The PDK used here is IHP SG13G2 with a modified .lib file: the timing, capacitance and power values were changed, while the .lef, .gds and wire RC files are unchanged. All results below are for the modified .lib, and differ from what the original PDK gives.

`src/rtl/spi_byte_engine_if.sv`:
```
// Command strobe, serial lines and status between ctrl decoder, SPI sockets and the byte engine.
interface spi_byte_engine_if;
   logic       CMD_WE;
   logic [1:0] CMD_OP;
   logic [7:0] CMD_DATA;
   logic [2:0] MISO;
   logic       SCK;
   logic       MOSI;
   logic [1:0] nSS;
   logic [7:0] RX_DATA;
   logic       BUSY;
   logic       DONE;
   logic       OVR;

   modport master (
      output CMD_WE, CMD_OP, CMD_DATA, MISO,
      input  SCK, MOSI, nSS, RX_DATA, BUSY, DONE, OVR
   );

   modport slave (
      input  CMD_WE, CMD_OP, CMD_DATA, MISO,
      output SCK, MOSI, nSS, RX_DATA, BUSY, DONE, OVR
   );
endinterface

```
`src/rtl/spi_byte_engine.sv`:
```
// Mode-0 SPI master moving one byte per command; replaces bit-banged SCK/MOSI on the Gigatron.
module spi_byte_engine #(
   parameter int DIVW    = 4,
   parameter int DIV_RST = 3,
   parameter int LEAD    = 2
) (
   input logic               CLKx4,
   input logic               RESET,
   spi_byte_engine_if.slave  bus
);
   localparam logic [1:0] OP_XFER = 2'b00;
   localparam logic [1:0] OP_NSS  = 2'b01;
   localparam logic [1:0] OP_DIV  = 2'b10;
   localparam logic [1:0] OP_CLR  = 2'b11;
   localparam int         LCW     = $clog2(LEAD + 2);

   typedef enum logic [1:0] {IDLE, LEADIN, SHIFT, LEADOUT} state_t;

   state_t            state;
   logic [LCW-1:0]    lcnt;
   logic [DIVW-1:0]   dcnt;
   logic [DIVW-1:0]   div;
   logic [3:0]        hcnt;
   logic [7:0]        shreg;
   logic [7:0]        rx;
   logic [1:0]        nss;
   logic              sck;
   logic              mosi;
   logic              busy;
   logic              done;
   logic              ovr;
   logic              misox;
   logic              sync1;
   logic              sync2;

   assign misox = (bus.MISO[0] & ~nss[0]) | (bus.MISO[1] & ~nss[1]) |
                  (bus.MISO[2] & nss[0] & nss[1]);

   always_ff @(posedge CLKx4) begin
      sync1 <= misox;
      sync2 <= sync1;
   end

   always_ff @(posedge CLKx4 or posedge RESET) begin
      if (RESET) begin
         state <= IDLE;
         lcnt  <= '0;
         dcnt  <= '0;
         div   <= DIVW'(DIV_RST);
         hcnt  <= 4'd0;
         shreg <= 8'h00;
         rx    <= 8'h00;
         nss   <= 2'b11;
         sck   <= 1'b0;
         mosi  <= 1'b1;
         busy  <= 1'b0;
         done  <= 1'b0;
         ovr   <= 1'b0;
      end else begin
         if (bus.CMD_WE) begin
            case (bus.CMD_OP)
               OP_CLR: begin
                  done <= 1'b0;
                  ovr  <= 1'b0;
               end
               OP_NSS: begin
                  if (busy) ovr <= 1'b1;
                  else      nss <= bus.CMD_DATA[1:0];
               end
               OP_DIV: begin
                  if (busy) ovr <= 1'b1;
                  else      div <= bus.CMD_DATA[DIVW-1:0];
               end
               default: begin
                  if (busy) ovr  <= 1'b1;
                  else      done <= 1'b0;
               end
            endcase
         end

         // FSM assignments follow the command decode so a completing transfer
         // overrides a clear arriving on the same edge.
         case (state)
            IDLE: begin
               sck  <= 1'b0;
               mosi <= 1'b1;
               if (bus.CMD_WE && bus.CMD_OP == OP_XFER) begin
                  shreg <= bus.CMD_DATA;
                  mosi  <= bus.CMD_DATA[7];
                  busy  <= 1'b1;
                  lcnt  <= '0;
                  state <= LEADIN;
               end
            end
            LEADIN: begin
               if (lcnt == LCW'(LEAD - 1)) begin
                  sck   <= 1'b1;
                  dcnt  <= '0;
                  hcnt  <= 4'd0;
                  state <= SHIFT;
               end else begin
                  lcnt <= lcnt + 1'b1;
               end
            end
            SHIFT: begin
               if (dcnt == div) begin
                  dcnt <= '0;
                  if (hcnt == 4'd15) begin
                     sck   <= 1'b0;
                     hcnt  <= 4'd0;
                     lcnt  <= '0;
                     state <= LEADOUT;
                  end else begin
                     hcnt <= hcnt + 4'd1;
                     // hcnt even means SCK is high now, so this boundary is a falling edge
                     if (!hcnt[0]) begin
                        sck   <= 1'b0;
                        shreg <= {shreg[6:0], sync2};
                        mosi  <= shreg[6];
                     end else begin
                        sck <= 1'b1;
                     end
                  end
               end else begin
                  dcnt <= dcnt + 1'b1;
               end
            end
            LEADOUT: begin
               if (lcnt == LCW'(LEAD)) begin
                  rx    <= shreg;
                  busy  <= 1'b0;
                  done  <= 1'b1;
                  mosi  <= 1'b1;
                  state <= IDLE;
               end else begin
                  lcnt <= lcnt + 1'b1;
               end
            end
            default: state <= IDLE;
         endcase
      end
   end

   assign bus.SCK     = sck;
   assign bus.MOSI    = mosi;
   assign bus.nSS     = nss;
   assign bus.RX_DATA = rx;
   assign bus.BUSY    = busy;
   assign bus.DONE    = done;
   assign bus.OVR     = ovr;
endmodule

```
`src/flat_wrapper.sv`:
```
// flat-port wrapper written by rule: the top's interface ports become plain ports
module spi_byte_engine_flat 
#(
   parameter int DIVW    = 4,
   parameter int DIV_RST = 3,
   parameter int LEAD    = 2
)
  (CLKx4, RESET, bus_CMD_WE, bus_CMD_OP, bus_CMD_DATA, bus_MISO, bus_SCK, bus_MOSI, bus_nSS, bus_RX_DATA, bus_BUSY, bus_DONE, bus_OVR);
  spi_byte_engine_if bus_i ();
  input logic CLKx4;
  input logic RESET;
  input wire logic [$bits(bus_i.CMD_WE)-1:0] bus_CMD_WE;
  input wire logic [$bits(bus_i.CMD_OP)-1:0] bus_CMD_OP;
  input wire logic [$bits(bus_i.CMD_DATA)-1:0] bus_CMD_DATA;
  input wire logic [$bits(bus_i.MISO)-1:0] bus_MISO;
  output wire logic [$bits(bus_i.SCK)-1:0] bus_SCK;
  output wire logic [$bits(bus_i.MOSI)-1:0] bus_MOSI;
  output wire logic [$bits(bus_i.nSS)-1:0] bus_nSS;
  output wire logic [$bits(bus_i.RX_DATA)-1:0] bus_RX_DATA;
  output wire logic [$bits(bus_i.BUSY)-1:0] bus_BUSY;
  output wire logic [$bits(bus_i.DONE)-1:0] bus_DONE;
  output wire logic [$bits(bus_i.OVR)-1:0] bus_OVR;
  assign bus_i.CMD_WE = bus_CMD_WE;
  assign bus_i.CMD_OP = bus_CMD_OP;
  assign bus_i.CMD_DATA = bus_CMD_DATA;
  assign bus_i.MISO = bus_MISO;
  assign bus_SCK = bus_i.SCK;
  assign bus_MOSI = bus_i.MOSI;
  assign bus_nSS = bus_i.nSS;
  assign bus_RX_DATA = bus_i.RX_DATA;
  assign bus_BUSY = bus_i.BUSY;
  assign bus_DONE = bus_i.DONE;
  assign bus_OVR = bus_i.OVR;
  spi_byte_engine #(.DIVW(DIVW), .DIV_RST(DIV_RST), .LEAD(LEAD)) u_core (.CLKx4(CLKx4), .RESET(RESET), .bus(bus_i));
endmodule
```
`config.mk`:
```
export PLATFORM = ihp-sg13g2
export DESIGN_NAME = spi_byte_engine_flat
export DESIGN_NICKNAME = d
export VERILOG_FILES = /design/src/rtl/spi_byte_engine_if.sv /design/src/rtl/spi_byte_engine.sv /design/src/flat_wrapper.sv
export SDC_FILE = /design/constraint.sdc
export NUM_CORES = 1
export LEC_CHECK = 0
export BUFFER_PORTS_ARGS = -buffer_cell sg13g2_buf_2
export CAP_MARGIN = 20
export CELL_PAD_IN_SITES_DETAIL_PLACEMENT = 1
export CELL_PAD_IN_SITES_GLOBAL_PLACEMENT = 1
export CORE_ASPECT_RATIO = 0.8
export CORE_MARGIN = 20
export CORE_UTILIZATION = 45
export CTS_CLUSTER_DIAMETER = 150
export DETAILED_ROUTE_END_ITERATION = 10
export LIB_FILES = /design/modified/sg13g2_stdcell_typ_1p20V_25C.lib
export PLACE_DENSITY = 0.9
export SYNTH_ARGS = -nofsm -noshare
export SYNTH_HDL_FRONTEND = slang
export SYNTH_SLANG_ARGS = --single-unit
```
`constraint.sdc`:
```
create_clock -name CLKx4 -period 3.45 [get_ports CLKx4]
set_input_delay 0.69 -clock CLKx4 [delete_from_list [all_inputs] [get_ports CLKx4]]
set_output_delay 0.69 -clock CLKx4 [all_outputs]
set_load 0.03 [all_outputs]
```
`ihp-sg13g2_excerpts/config.mk`:
```
# Excerpt of ihp-sg13g2/config.mk
# A value set with ?= is a default, which the design's own settings replace.
export DONT_USE_CELLS += \
sg13g2_lgcp_1 \
sg13g2_sighold \
sg13g2_slgcp_1 \
sg13g2_dfrbp_2
export CORE_MARGIN ?= 17.5
export PLACE_DENSITY ?= 0.65
export MIN_ROUTING_LAYER    ?= Metal2
export MAX_ROUTING_LAYER    ?= Metal5
```
`ihp-sg13g2_excerpts/tech.lef`:
```
# Excerpt of ihp-sg13g2/lef/sg13g2_tech.lef
LAYER Metal2
  TYPE ROUTING ;
  DIRECTION VERTICAL ;
  PITCH 0.48 ;
  WIDTH 0.20 ;
END Metal2
LAYER Metal3
  TYPE ROUTING ;
  DIRECTION HORIZONTAL ;
  PITCH 0.42 ;
  WIDTH 0.20 ;
END Metal3
LAYER Metal4
  TYPE ROUTING ;
  DIRECTION VERTICAL ;
  PITCH 0.48 ;
  WIDTH 0.20 ;
END Metal4
LAYER Metal5
  TYPE ROUTING ;
  DIRECTION HORIZONTAL ;
  PITCH 0.42 ;
  WIDTH 0.20 ;
END Metal5
# Excerpt of ihp-sg13g2/lef/sg13g2_stdcell.lef
SITE CoreSite
  CLASS CORE ;
  SIZE 0.48 BY 3.78 ;
END CoreSite
```
`ihp-sg13g2_excerpts/setRC.tcl`:
```
# Excerpt of ihp-sg13g2/setRC.tcl
# kohm/um and pF/um, for estimates until the routed wires are extracted.
set_layer_rc -layer Metal2 -resistance 2.53519E-03 -capacitance 1.69121E-04
set_layer_rc -layer Metal3 -resistance 1.54329E-03 -capacitance 1.82832E-04
set_layer_rc -layer Metal4 -resistance 6.31424E-04 -capacitance 1.66454E-04
set_layer_rc -layer Metal5 -resistance 6.84051E-04 -capacitance 8.57431E-05
set_wire_rc -signal -resistance 2.07259E-03 -capacitance 1.73072E-04
set_wire_rc -clock -resistance 2.48603E-03 -capacitance 1.44812E-04
```
`ihp-sg13g2_excerpts/modified/cells.lib`:
```
/* modified .lib: these are not the original PDK's values */
/* Excerpt of the modified library that the flow read. It holds, for a selection of cell families,
   the type with the most total area after synthesis. Some cells of the worst setup path after
   synthesis are included. Delay tables are given for some arcs of that path, cut to the rows and
   columns near its slews and loads. Where several tables fit an arc's edges, the slowest sets its
   delay; tables that set no delay on this path are left out. Further tables are examples, with
   their first few index points only. Everything else is left out. */
/* /design/modified/sg13g2_stdcell_typ_1p20V_25C.lib (modified) */
library (sg13g2_stdcell_typ_1p20V_25C) {
  delay_model : table_lookup;
  capacitive_load_unit (1,pf);
  leakage_power_unit : "1pW";
  time_unit : "1ns";
  voltage_unit : "1V";
  input_threshold_pct_fall : 50;
  input_threshold_pct_rise : 50;
  nom_voltage : 1.2;
  output_threshold_pct_fall : 50;
  output_threshold_pct_rise : 50;
  slew_lower_threshold_pct_fall : 20;
  slew_lower_threshold_pct_rise : 20;
  slew_upper_threshold_pct_fall : 80;
  slew_upper_threshold_pct_rise : 80;
  power_lut_template (POWER_7x7ds1) {
    variable_1 : input_transition_time;
    variable_2 : total_output_net_capacitance;
  }
  lu_table_template (TIMING_DELAY_7x7ds1) {
    variable_1 : input_net_transition;
    variable_2 : total_output_net_capacitance;
  }
  power_lut_template (passive_POWER_7x1ds1) {
    variable_1 : input_transition_time;
  }
  cell (sg13g2_a21oi_1) {
    area : 9.072;
    cell_leakage_power : 57.2385;
    pin (Y) {
      direction : "output";
      function : "!((A1*A2)+B1)";
      max_capacitance : 0.3;
      timing () {
        related_pin : "A1";
        timing_sense : negative_unate;
        timing_type : combinational;
        cell_rise (TIMING_DELAY_7x7ds1) {
          index_1 ("0.0186, 0.0966");
          index_2 ("0.001, 0.0234, 0.039");
          values ( \
            "0.055354, 0.21087, 0.317108", \
            "0.0857244, 0.249171, 0.35591" \
          );
        }
      }
    }
    pin (A1) {
      direction : "input";
      capacitance : 0.00298378;
    }
    pin (A2) {
      direction : "input";
      capacitance : 0.003019;
    }
    pin (B1) {
      direction : "input";
      capacitance : 0.00284951;
    }
  }
  cell (sg13g2_and4_1) {
    area : 14.5152;
    cell_leakage_power : 85.069;
    pin (X) {
      direction : "output";
      function : "(A*B*C*D)";
      max_capacitance : 0.3;
      timing () {
        related_pin : "A";
        timing_sense : positive_unate;
        timing_type : combinational;
        cell_rise (TIMING_DELAY_7x7ds1) {
          index_1 ("0.0186, 0.0966, 0.174");
          index_2 ("0.001, 0.0234");
          values ( \
            "0.0933021, 0.161253", \
            "0.117965, 0.186479", \
            "0.138108, 0.207374" \
          );
        }
      }
    }
    pin (A) {
      direction : "input";
      capacitance : 0.00215649;
    }
    pin (B) {
      direction : "input";
      capacitance : 0.00227117;
    }
    pin (C) {
      direction : "input";
      capacitance : 0.00226698;
    }
    pin (D) {
      direction : "input";
      capacitance : 0.00227423;
    }
  }
  cell (sg13g2_buf_4) {
    area : 14.5152;
    pin (X) {
      direction : "output";
      function : "A";
      max_capacitance : 1.2;
      timing () {
        related_pin : "A";
        timing_sense : positive_unate;
        timing_type : combinational;
        cell_fall (TIMING_DELAY_7x7ds1) {
          index_1 ("0.0186, 0.0966");
          index_2 ("0.001, 0.0936");
          values ( \
            "0.0917936, 0.18617", \
            "0.146772, 0.242631" \
          );
        }
      }
    }
    pin (A) {
      direction : "input";
      capacitance : 0.00281363;
    }
  }
  cell (sg13g2_buf_8) {
    area : 23.5872;
    cell_leakage_power : 332.491;
    pin (X) {
      direction : "output";
      function : "A";
      max_capacitance : 2.4;
    }
    pin (A) {
      direction : "input";
      capacitance : 0.00650999;
    }
  }
  cell (sg13g2_dfrbpq_1) {
    area : 48.9888;
    cell_leakage_power : 260.363;
    pin (Q) {
      direction : "output";
      function : "IQ";
      max_capacitance : 0.3;
      timing () {
        related_pin : "CLK";
        timing_sense : non_unate;
        timing_type : rising_edge;
        cell_rise (TIMING_DELAY_7x7ds1) {
          index_1 ("0.0186, 0.0966");
          index_2 ("0.001, 0.0234");
          values ( \
            "0.242284, 0.343412", \
            "0.300519, 0.402538" \
          );
        }
      }
    }
    pin (CLK) {
      direction : "input";
      capacitance : 0.00274198;
      internal_power () {
        rise_power (passive_POWER_7x1ds1) {
          index_1 ("0.0186, 0.0966, 0.174");
          values ( \
            "0.0138085, 0.0133256, 0.0133586" \
          );
        }
      }
    }
    pin (D) {
      direction : "input";
      capacitance : 0.00140542;
    }
    pin (RESET_B) {
      direction : "input";
      capacitance : 0.00503579;
    }
    ff (IQ,IQN) {
      clear : "RESET_B'";
      clocked_on : "CLK";
      next_state : "D";
    }
  }
  cell (sg13g2_inv_1) {
    area : 5.4432;
    cell_leakage_power : 47.2524;
    pin (Y) {
      direction : "output";
      function : "!(A)";
      max_capacitance : 0.3;
      timing () {
        related_pin : "A";
        timing_sense : negative_unate;
        timing_type : combinational;
        cell_rise (TIMING_DELAY_7x7ds1) {
          index_1 ("0.0186, 0.0966, 0.174");
          index_2 ("0.001, 0.0234, 0.039");
          values ( \
            "0.0207703, 0.0857459, 0.129418", \
            "0.0402317, 0.128653, 0.174065", \
            "0.0499539, 0.16264, 0.213349" \
          );
        }
      }
    }
    pin (A) {
      direction : "input";
      capacitance : 0.0026954;
    }
  }
  cell (sg13g2_mux2_1) {
    area : 18.144;
    cell_leakage_power : 150.267;
    pin (X) {
      direction : "output";
      function : "(!S*A0)+(S*A1)";
      max_capacitance : 0.3;
      timing () {
        related_pin : "A0";
        timing_sense : positive_unate;
        timing_type : combinational;
        cell_rise (TIMING_DELAY_7x7ds1) {
          index_1 ("0.0186, 0.0966, 0.174");
          index_2 ("0.001, 0.0234, 0.039");
          values ( \
            "0.0902045, 0.170837, 0.221519", \
            "0.130753, 0.211765, 0.262558", \
            "0.158346, 0.240378, 0.291334" \
          );
        }
      }
      internal_power () {
        related_pin : "S";
        rise_power (POWER_7x7ds1) {
          index_1 ("0.0186, 0.0966, 0.174");
          index_2 ("0.001, 0.0234");
          values ( \
            "0.0112552, 0.0117271", \
            "0.0111419, 0.0115899", \
            "0.0111032, 0.0114635" \
          );
        }
      }
    }
    pin (A0) {
      direction : "input";
      capacitance : 0.00272494;
    }
    pin (A1) {
      direction : "input";
      capacitance : 0.00282692;
    }
    pin (S) {
      direction : "input";
      capacitance : 0.0049493;
    }
  }
  cell (sg13g2_nand3_1) {
    area : 9.072;
    cell_leakage_power : 55.7983;
    pin (Y) {
      direction : "output";
      function : "!(A*B*C)";
      max_capacitance : 0.3;
      timing () {
        related_pin : "A";
        timing_sense : negative_unate;
        timing_type : combinational;
        cell_rise (TIMING_DELAY_7x7ds1) {
          index_1 ("0.0186, 0.0966");
          index_2 ("0.001, 0.0234, 0.039");
          values ( \
            "0.026131, 0.0911749, 0.135279", \
            "0.0502801, 0.135015, 0.180537" \
          );
        }
      }
    }
    pin (A) {
      direction : "input";
      capacitance : 0.00215983;
    }
    pin (B) {
      direction : "input";
      capacitance : 0.00225712;
    }
    pin (C) {
      direction : "input";
      capacitance : 0.00223438;
    }
  }
  cell (sg13g2_nor2_1) {
    area : 7.2576;
    cell_leakage_power : 55.5587;
    pin (Y) {
      direction : "output";
      function : "!(A+B)";
      max_capacitance : 0.3;
      timing () {
        related_pin : "B";
        timing_sense : negative_unate;
        timing_type : combinational;
        cell_fall (TIMING_DELAY_7x7ds1) {
          index_1 ("0.0186, 0.0966");
          index_2 ("0.001, 0.0234");
          values ( \
            "0.0177703, 0.0597299", \
            "0.0349892, 0.0970226" \
          );
        }
      }
      internal_power () {
        related_pin : "B";
        rise_power (POWER_7x7ds1) {
          index_1 ("0.0186, 0.0966, 0.174");
          index_2 ("0.001, 0.0234, 0.039");
          values ( \
            "0.00283408, 0.00336417, 0.00336735", \
            "0.00272824, 0.0030428, 0.00308786", \
            "0.00292375, 0.00301473, 0.00303889" \
          );
        }
      }
    }
    pin (A) {
      direction : "input";
      capacitance : 0.00304068;
    }
    pin (B) {
      direction : "input";
      capacitance : 0.00291906;
    }
  }
  cell (sg13g2_nor3_2) {
    area : 16.3296;
    pin (Y) {
      direction : "output";
      function : "!(A+B+C)";
      max_capacitance : 0.6;
      timing () {
        related_pin : "A";
        timing_sense : negative_unate;
        timing_type : combinational;
        cell_rise (TIMING_DELAY_7x7ds1) {
          index_1 ("0.0186, 0.0966");
          index_2 ("0.001, 0.0468");
          values ( \
            "0.0565545, 0.222356", \
            "0.0768612, 0.244516" \
          );
        }
      }
    }
    pin (A) {
      direction : "input";
      capacitance : 0.00575969;
    }
    pin (B) {
      direction : "input";
      capacitance : 0.0057518;
    }
    pin (C) {
      direction : "input";
      capacitance : 0.00557185;
    }
  }
  cell (sg13g2_o21ai_1) {
    area : 9.072;
    cell_leakage_power : 105.111;
    pin (Y) {
      direction : "output";
      function : "!((A1+A2)*B1)";
      max_capacitance : 0.3;
      timing () {
        related_pin : "B1";
        timing_sense : negative_unate;
        timing_type : combinational;
        when : "(!A1 * A2)";
        cell_rise (TIMING_DELAY_7x7ds1) {
          index_1 ("0.0186, 0.0966");
          index_2 ("0.001, 0.0234, 0.039");
          values ( \
            "0.0293567, 0.116327, 0.174889", \
            "0.055991, 0.164927, 0.224763" \
          );
        }
      }
    }
    pin (A1) {
      direction : "input";
      capacitance : 0.00330412;
    }
    pin (A2) {
      direction : "input";
      capacitance : 0.00327379;
    }
    pin (B1) {
      direction : "input";
      capacitance : 0.00314544;
    }
  }
  cell (sg13g2_or4_1) {
    area : 14.5152;
    cell_leakage_power : 59.5723;
    pin (X) {
      direction : "output";
      function : "(A+B+C+D)";
      max_capacitance : 0.3;
      timing () {
        related_pin : "B";
        timing_sense : positive_unate;
        timing_type : combinational;
        cell_fall (TIMING_DELAY_7x7ds1) {
          index_1 ("0.0186, 0.0966, 0.174");
          index_2 ("0.001, 0.0234, 0.039");
          values ( \
            "0.210337, 0.311179, 0.359014", \
            "0.241107, 0.342132, 0.390176", \
            "0.264082, 0.365814, 0.414132" \
          );
        }
      }
    }
    pin (A) {
      direction : "input";
      capacitance : 0.00232906;
    }
    pin (B) {
      direction : "input";
      capacitance : 0.00224744;
    }
    pin (C) {
      direction : "input";
      capacitance : 0.00221795;
    }
    pin (D) {
      direction : "input";
      capacitance : 0.00214406;
    }
  }
  cell (sg13g2_tiehi) {
    area : 7.2576;
    cell_leakage_power : 39.4849;
    pin (L_HI) {
      direction : "output";
      function : "1";
    }
  }
  cell (sg13g2_xnor2_1) {
    area : 14.5152;
    cell_leakage_power : 95.4358;
    pin (Y) {
      direction : "output";
      function : "!(A^B)";
      max_capacitance : 0.3;
      timing () {
        related_pin : "A";
        timing_sense : non_unate;
        timing_type : combinational;
        cell_rise (TIMING_DELAY_7x7ds1) {
          index_1 ("0.0186, 0.0966, 0.174");
          index_2 ("0.001, 0.0234");
          values ( \
            "0.056028, 0.192007", \
            "0.0843959, 0.22514", \
            "0.102019, 0.253758" \
          );
        }
      }
    }
    pin (A) {
      direction : "input";
      capacitance : 0.00399147;
    }
    pin (B) {
      direction : "input";
      capacitance : 0.0036127;
    }
  }
}
```
# results with the modified .lib
## Use of the excerpt's cells after synthesis

Instances and area:

| cell | number | area (um^2) |
|---|---|---|
| dfrbpq_1 | 41 | 2008.5 |
| nor2_1 | 32 | 232.2 |
| mux2_1 | 10 | 181.4 |
| o21ai_1 | 15 | 136.1 |
| nor3_2 | 8 | 130.6 |
| a21oi_1 | 10 | 90.7 |
| nand3_1 | 9 | 81.6 |
| buf_8 | 3 | 70.8 |
| and4_1 | 3 | 43.5 |
| buf_4 | 3 | 43.5 |
| inv_1 | 8 | 43.5 |
| xnor2_1 | 3 | 43.5 |
| or4_1 | 1 | 14.5 |
| tiehi | 1 | 7.3 |
| other types (17) | 50 | 489.8 |
| total | 197 | 3617.8 |

## Worst setup path after synthesis, arc by arc

Ideal clock, no wire load.

| launch | value |
|---|---|
| kind | input-to-reg |
| arrival at the input port | 0.6900 ns |

Arc by arc:

| cell | pins | edges | slew at the input (ns) | load (pF) | arc delay (ns) | output arrival (ns) |
|---|---|---|---|---|---|---|
| buf_8 | A to X | fall to fall | 0.0000 | 0.0192 | 0.0890 | 0.7790 |
| or4_1 | B to X | fall to fall | 0.0326 | 0.0027 | 0.2235 | 1.0025 |
| buf_4 | A to X | fall to fall | 0.0478 | 0.0258 | 0.1378 | 1.1403 |
| o21ai_1 | B1 to Y | fall to rise | 0.0519 | 0.0066 | 0.0649 | 1.2052 |
| buf_8 | A to X | rise to rise | 0.1206 | 0.0267 | 0.1641 | 1.3693 |
| nor2_1 | B to Y | rise to fall | 0.0462 | 0.0058 | 0.0344 | 1.4037 |
| nor3_2 | A to Y | fall to rise | 0.0343 | 0.0014 | 0.0621 | 1.4658 |

| end of the path | value |
|---|---|
| arrival | 1.4658 ns |
| required time | 3.2612 ns |
| slack | 1.7954 ns |

# results with the modified .lib
==> results <==
- The path depth of the worst reg2reg path is 6.
- The endpoint of the most critical register-to-register path is u_core.bus.RX_DATA[2]$_DFFE_PP0P_.
- The number of hold violations in the final report is 0.
- The combined area of all synthesized cells is 3620 um2.
- The cell seen most often among critical-path stages is buf_1.
- The first-pass GRT wire length is 10700 um.
- Entering global routing, the biggest net connects 9 pins.
- The die covers 16900 um2.
- The CTS H-tree depth is 3.
- The library cell used most frequently in the layout, excluding fill and tap cells, is dfrbpq_1.
- The number of clock sinks is 41.
- The number of antenna violations at the first check in global routing is 0.
- Synthesis produced a netlist whose cell count is 197.
- Derived from the worst setup path, the maximum achievable clock frequency is roughly 550 MHz.
- Setup repair after global routing left no endpoint under its margin.
- Walking the worst path, the cells encountered are buf_1 -> nor2b_1 -> nand2_1 -> nor2_1 -> buf_1 -> mux2_1.
- In the detailed route, the total length drawn on Metal3 is between 2000 and 3000 um.
- For this run, the total global-route usage over all layers was measured as 0.0584.
- The congestion estimate from routability-driven global placement came to 0.500.
- Along the worst path, the maximum fanout reaches 8.
- The effective utilization at floorplan is 0.479.
- The number of clock buffers added by TritonCTS is 9.
- The chip width is between 100 and 150 um.
- The clock input transition at the sequential cells of the worst setup and hold paths is 0.07 ns.
- The number of max-cap violations is 0.
- In this run the critical register-to-register path is launched from u_core.state[0]$_DFFE_PP0P_.
- The repair_antennas step left the layout with diodes totalling 0.
- The number of warnings issued by yosys is 1.
- In this run the most critical hold path is launched from u_core.sync1$_DFF_P_.
- The routed length on Metal4 is 157 um.
- The die boundary height is 120 um.
- For this design the ratio of total power to cell area is 505 nW/um2.
- The routed wirelength normalized by instance count is around 28 um.
- The max-fanout violation count is 0.
- The min-delay analysis places its worst path in the category flop to flop.
- For this design, the slowest cell found on the critical path is dfrbpq_1.
- The nature of the critical path endpoint is a flop.
- The via count of the first global-routing pass is 1633.
- The root buffer selected by CTS is buf_4.
- The area added between synthesis and finish is 12.4%.
- Averaged over all synthesized cells, the footprint is 18.4 um2.
- The final route contains 1543 vias.
- After synthesis the netlist holds a flip-flop and latch count of 41.
- The register area share after synthesis is 0.555.
- The stage delay of the slowest cell on the critical path is 0.38 ns.
- Setup total negative slack on the finished layout was measured at 0 ns.
- The commonest register cell after synthesis is dfrbpq_1.
- The leakage power is 139 nW.
- The worst-case IR drop observed on VDD is 5880 uV.
- The first-iteration detailed-routing DRC count is 100.
- The number of filler cells placed in the layout is roughly 500.
- The flow ran to the end, and the final reports show no timing, DRC or antenna violations.
- After detailed routing, the wire length on Metal2 is 3770 um.
- The number of port buffers is 30.
- The minimum setup slack among reg-to-reg paths is 1.63 ns.
- At the pin with the least slew margin, the transition time is 0.508 ns.
- The number of primary I/O pins is 31.
- Between clock sinks in the finished design, the worst skew comes to 0.00848 ns.
- At the end of the flow, the number of nets in the layout was between 200 and 300.
- Clock latency on the worst-skew pair, taken at its later pin, is 0.35 ns.
- The core region is 7550 um2.
- In the layout the commonest cells are dfrbpq_1 (41), nor2_1 (32), buf_2 (30).
- The data arrival time of the critical path is 1.99 ns.
- The post-route antenna net violation count is 0.
- The number of slew-limit violations in the final report is 0.
- The average via count per standard cell is ~6.3.
- The number of unique standard cell types used by synthesis is 31.
- In the finished design, the share of the clock period the worst path needs comes to 0.527.
- The worst path in the final design needs a cycle of roughly 1.8 ns, including I/O delays and setup.
- The share of cells above drive strength 1 is 0.228.
- The number of core rows is 20.
- Setup violations remaining at the end of the flow were counted as 0.
- The relative slew slack is 0.797.
- Once the clock tree was built, the setup fixing pass inserted 0 buffers.
- Tracing the worst setup path back leads to its startpoint at u_core.state[0]$_DFFE_PP0P_.
- The fraction of the core area covered by cells at the end of the flow is 0.539.
- The number of resized instances in the post-cts repair step is 0.
- The critical path ends at u_core.bus.RX_DATA[2]$_DFFE_PP0P_.
- In the routed design, unresolved DRC markers number 0.
- The number of tap cells inserted is 0.
- The half-perimeter wire length after placement is between 5000 and 6000 um.
- The detailed-route wire length is 6800 um.
- TritonCTS built the clock tree.
- The type of the worst setup path is flop to flop.
- The total congestion overflow is 0.
- The first-pass iteration count of the detailed router is 4.
- The worst endpoint required time is 3.62 ns.
- STA classifies the critical path startpoint as a flop.
- The maximum buffer depth of the clock tree is 2.
- The quantity of hold-fixing buffers added after cts is 0.
==> metal layers <==
metal,global-route usage,up-vias,part of all wire
Metal2,0.154,706,0.56
Metal3,0.0884,42,0.42
Metal1,-,795,-
Metal5,0,-,0
Metal4,0,0,0.023
==> worst min-delay path by stage <==
stage,end,cells past startpoint
floorplan,u_core.sync2$_DFF_P_,0
global placement,u_core.sync2$_DFF_P_,0
detailed placement,u_core.sync2$_DFF_P_,0
CTS,u_core.sync2$_DFF_P_,0
global route,u_core.sync2$_DFF_P_,0
finish,u_core.sync2$_DFF_P_,0
==> state kept, by name, summed over array words and instances (netlist names) <==
name / count
u_core.bus.OVR: 1
u_core.hcnt: 4
u_core.lcnt: 2
u_core.bus.RX_DATA: 8
u_core.bus.SCK: 1
u_core.bus.DONE: 1
u_core.bus.MOSI: 1
u_core.shreg: 8
u_core.state: 2
u_core.dcnt: 4
u_core.sync1: 1
u_core.bus.BUSY: 1
u_core.sync2: 1
u_core.bus.nSS: 2
u_core.div: 4
==> cell type report <==
| class | instances | area, um2 | share of cell area |
|---|---|---|---|
| Clock buffer | 16 | 232 | 0.0571 |
| Tie cell | 2 | 14.5 | 0.00357 |
| Timing Repair Buffer | 42 | 359 | 0.0883 |
| Multi-Input combinational cell | 137 | 1410 | 0.347 |
| Inverter | 8 | 43.5 | 0.0107 |
| Sequential cell | 41 | 2010 | 0.494 |
==> worst max-delay path, delay by kind of cell, from the launching register on <==
family	cells	cell delay, ns
AND/OR/NAND/NOR	3	0.36
multiplexers	1	0.27
flip-flops	1	0.38
buffers and inverters	2	0.64
==> cells by family after synthesis <==
logic type,after synthesis,synth area share
compound gates,31,0.0832
flops,41,0.555
other cells,1,0.00201
simple gates,90,0.232
xor+xnor,6,0.0241
mux,10,0.0502
buf+inv,18,0.0532
==> cell usage after synthesis, types with 4 or more instances <==
cell type,n,share of area
nor2_1,32,0.064
nand2_1,11,0.022
and2_1,4,0.010
dfrbpq_1,41,0.56
nor3_1,8,0.020
o21ai_1,15,0.038
nor3_2,8,0.036
inv_1,8,0.012
a21oi_1,10,0.025
nand3_1,9,0.023
mux2_1,10,0.050
==> where the power goes <==
part / switching [mW] / internal [mW] / total (mW)
sequential: 0.0888 / 1.11 / 1.20
combinational: 0.245 / 0.241 / 0.486
clock: 0.111 / 0.253 / 0.364
==> through the flow <==
step                instance area [um2]  power (mW)  cells  setup slack (ns)  hold WS [ns]
floorplan                          3630        1.57    198              1.69         0.289
global route                       4070        2.13    246              1.46         0.351
detailed placement                 3840        1.71    230              1.37         0.297
finish                             4070        2.05    246              1.63         0.325
CTS                                4070        2.06    246              1.57         0.329
global placement                   3840        1.68    230              1.49         0.292
Note: power is estimated with default switching activity, not from simulation.
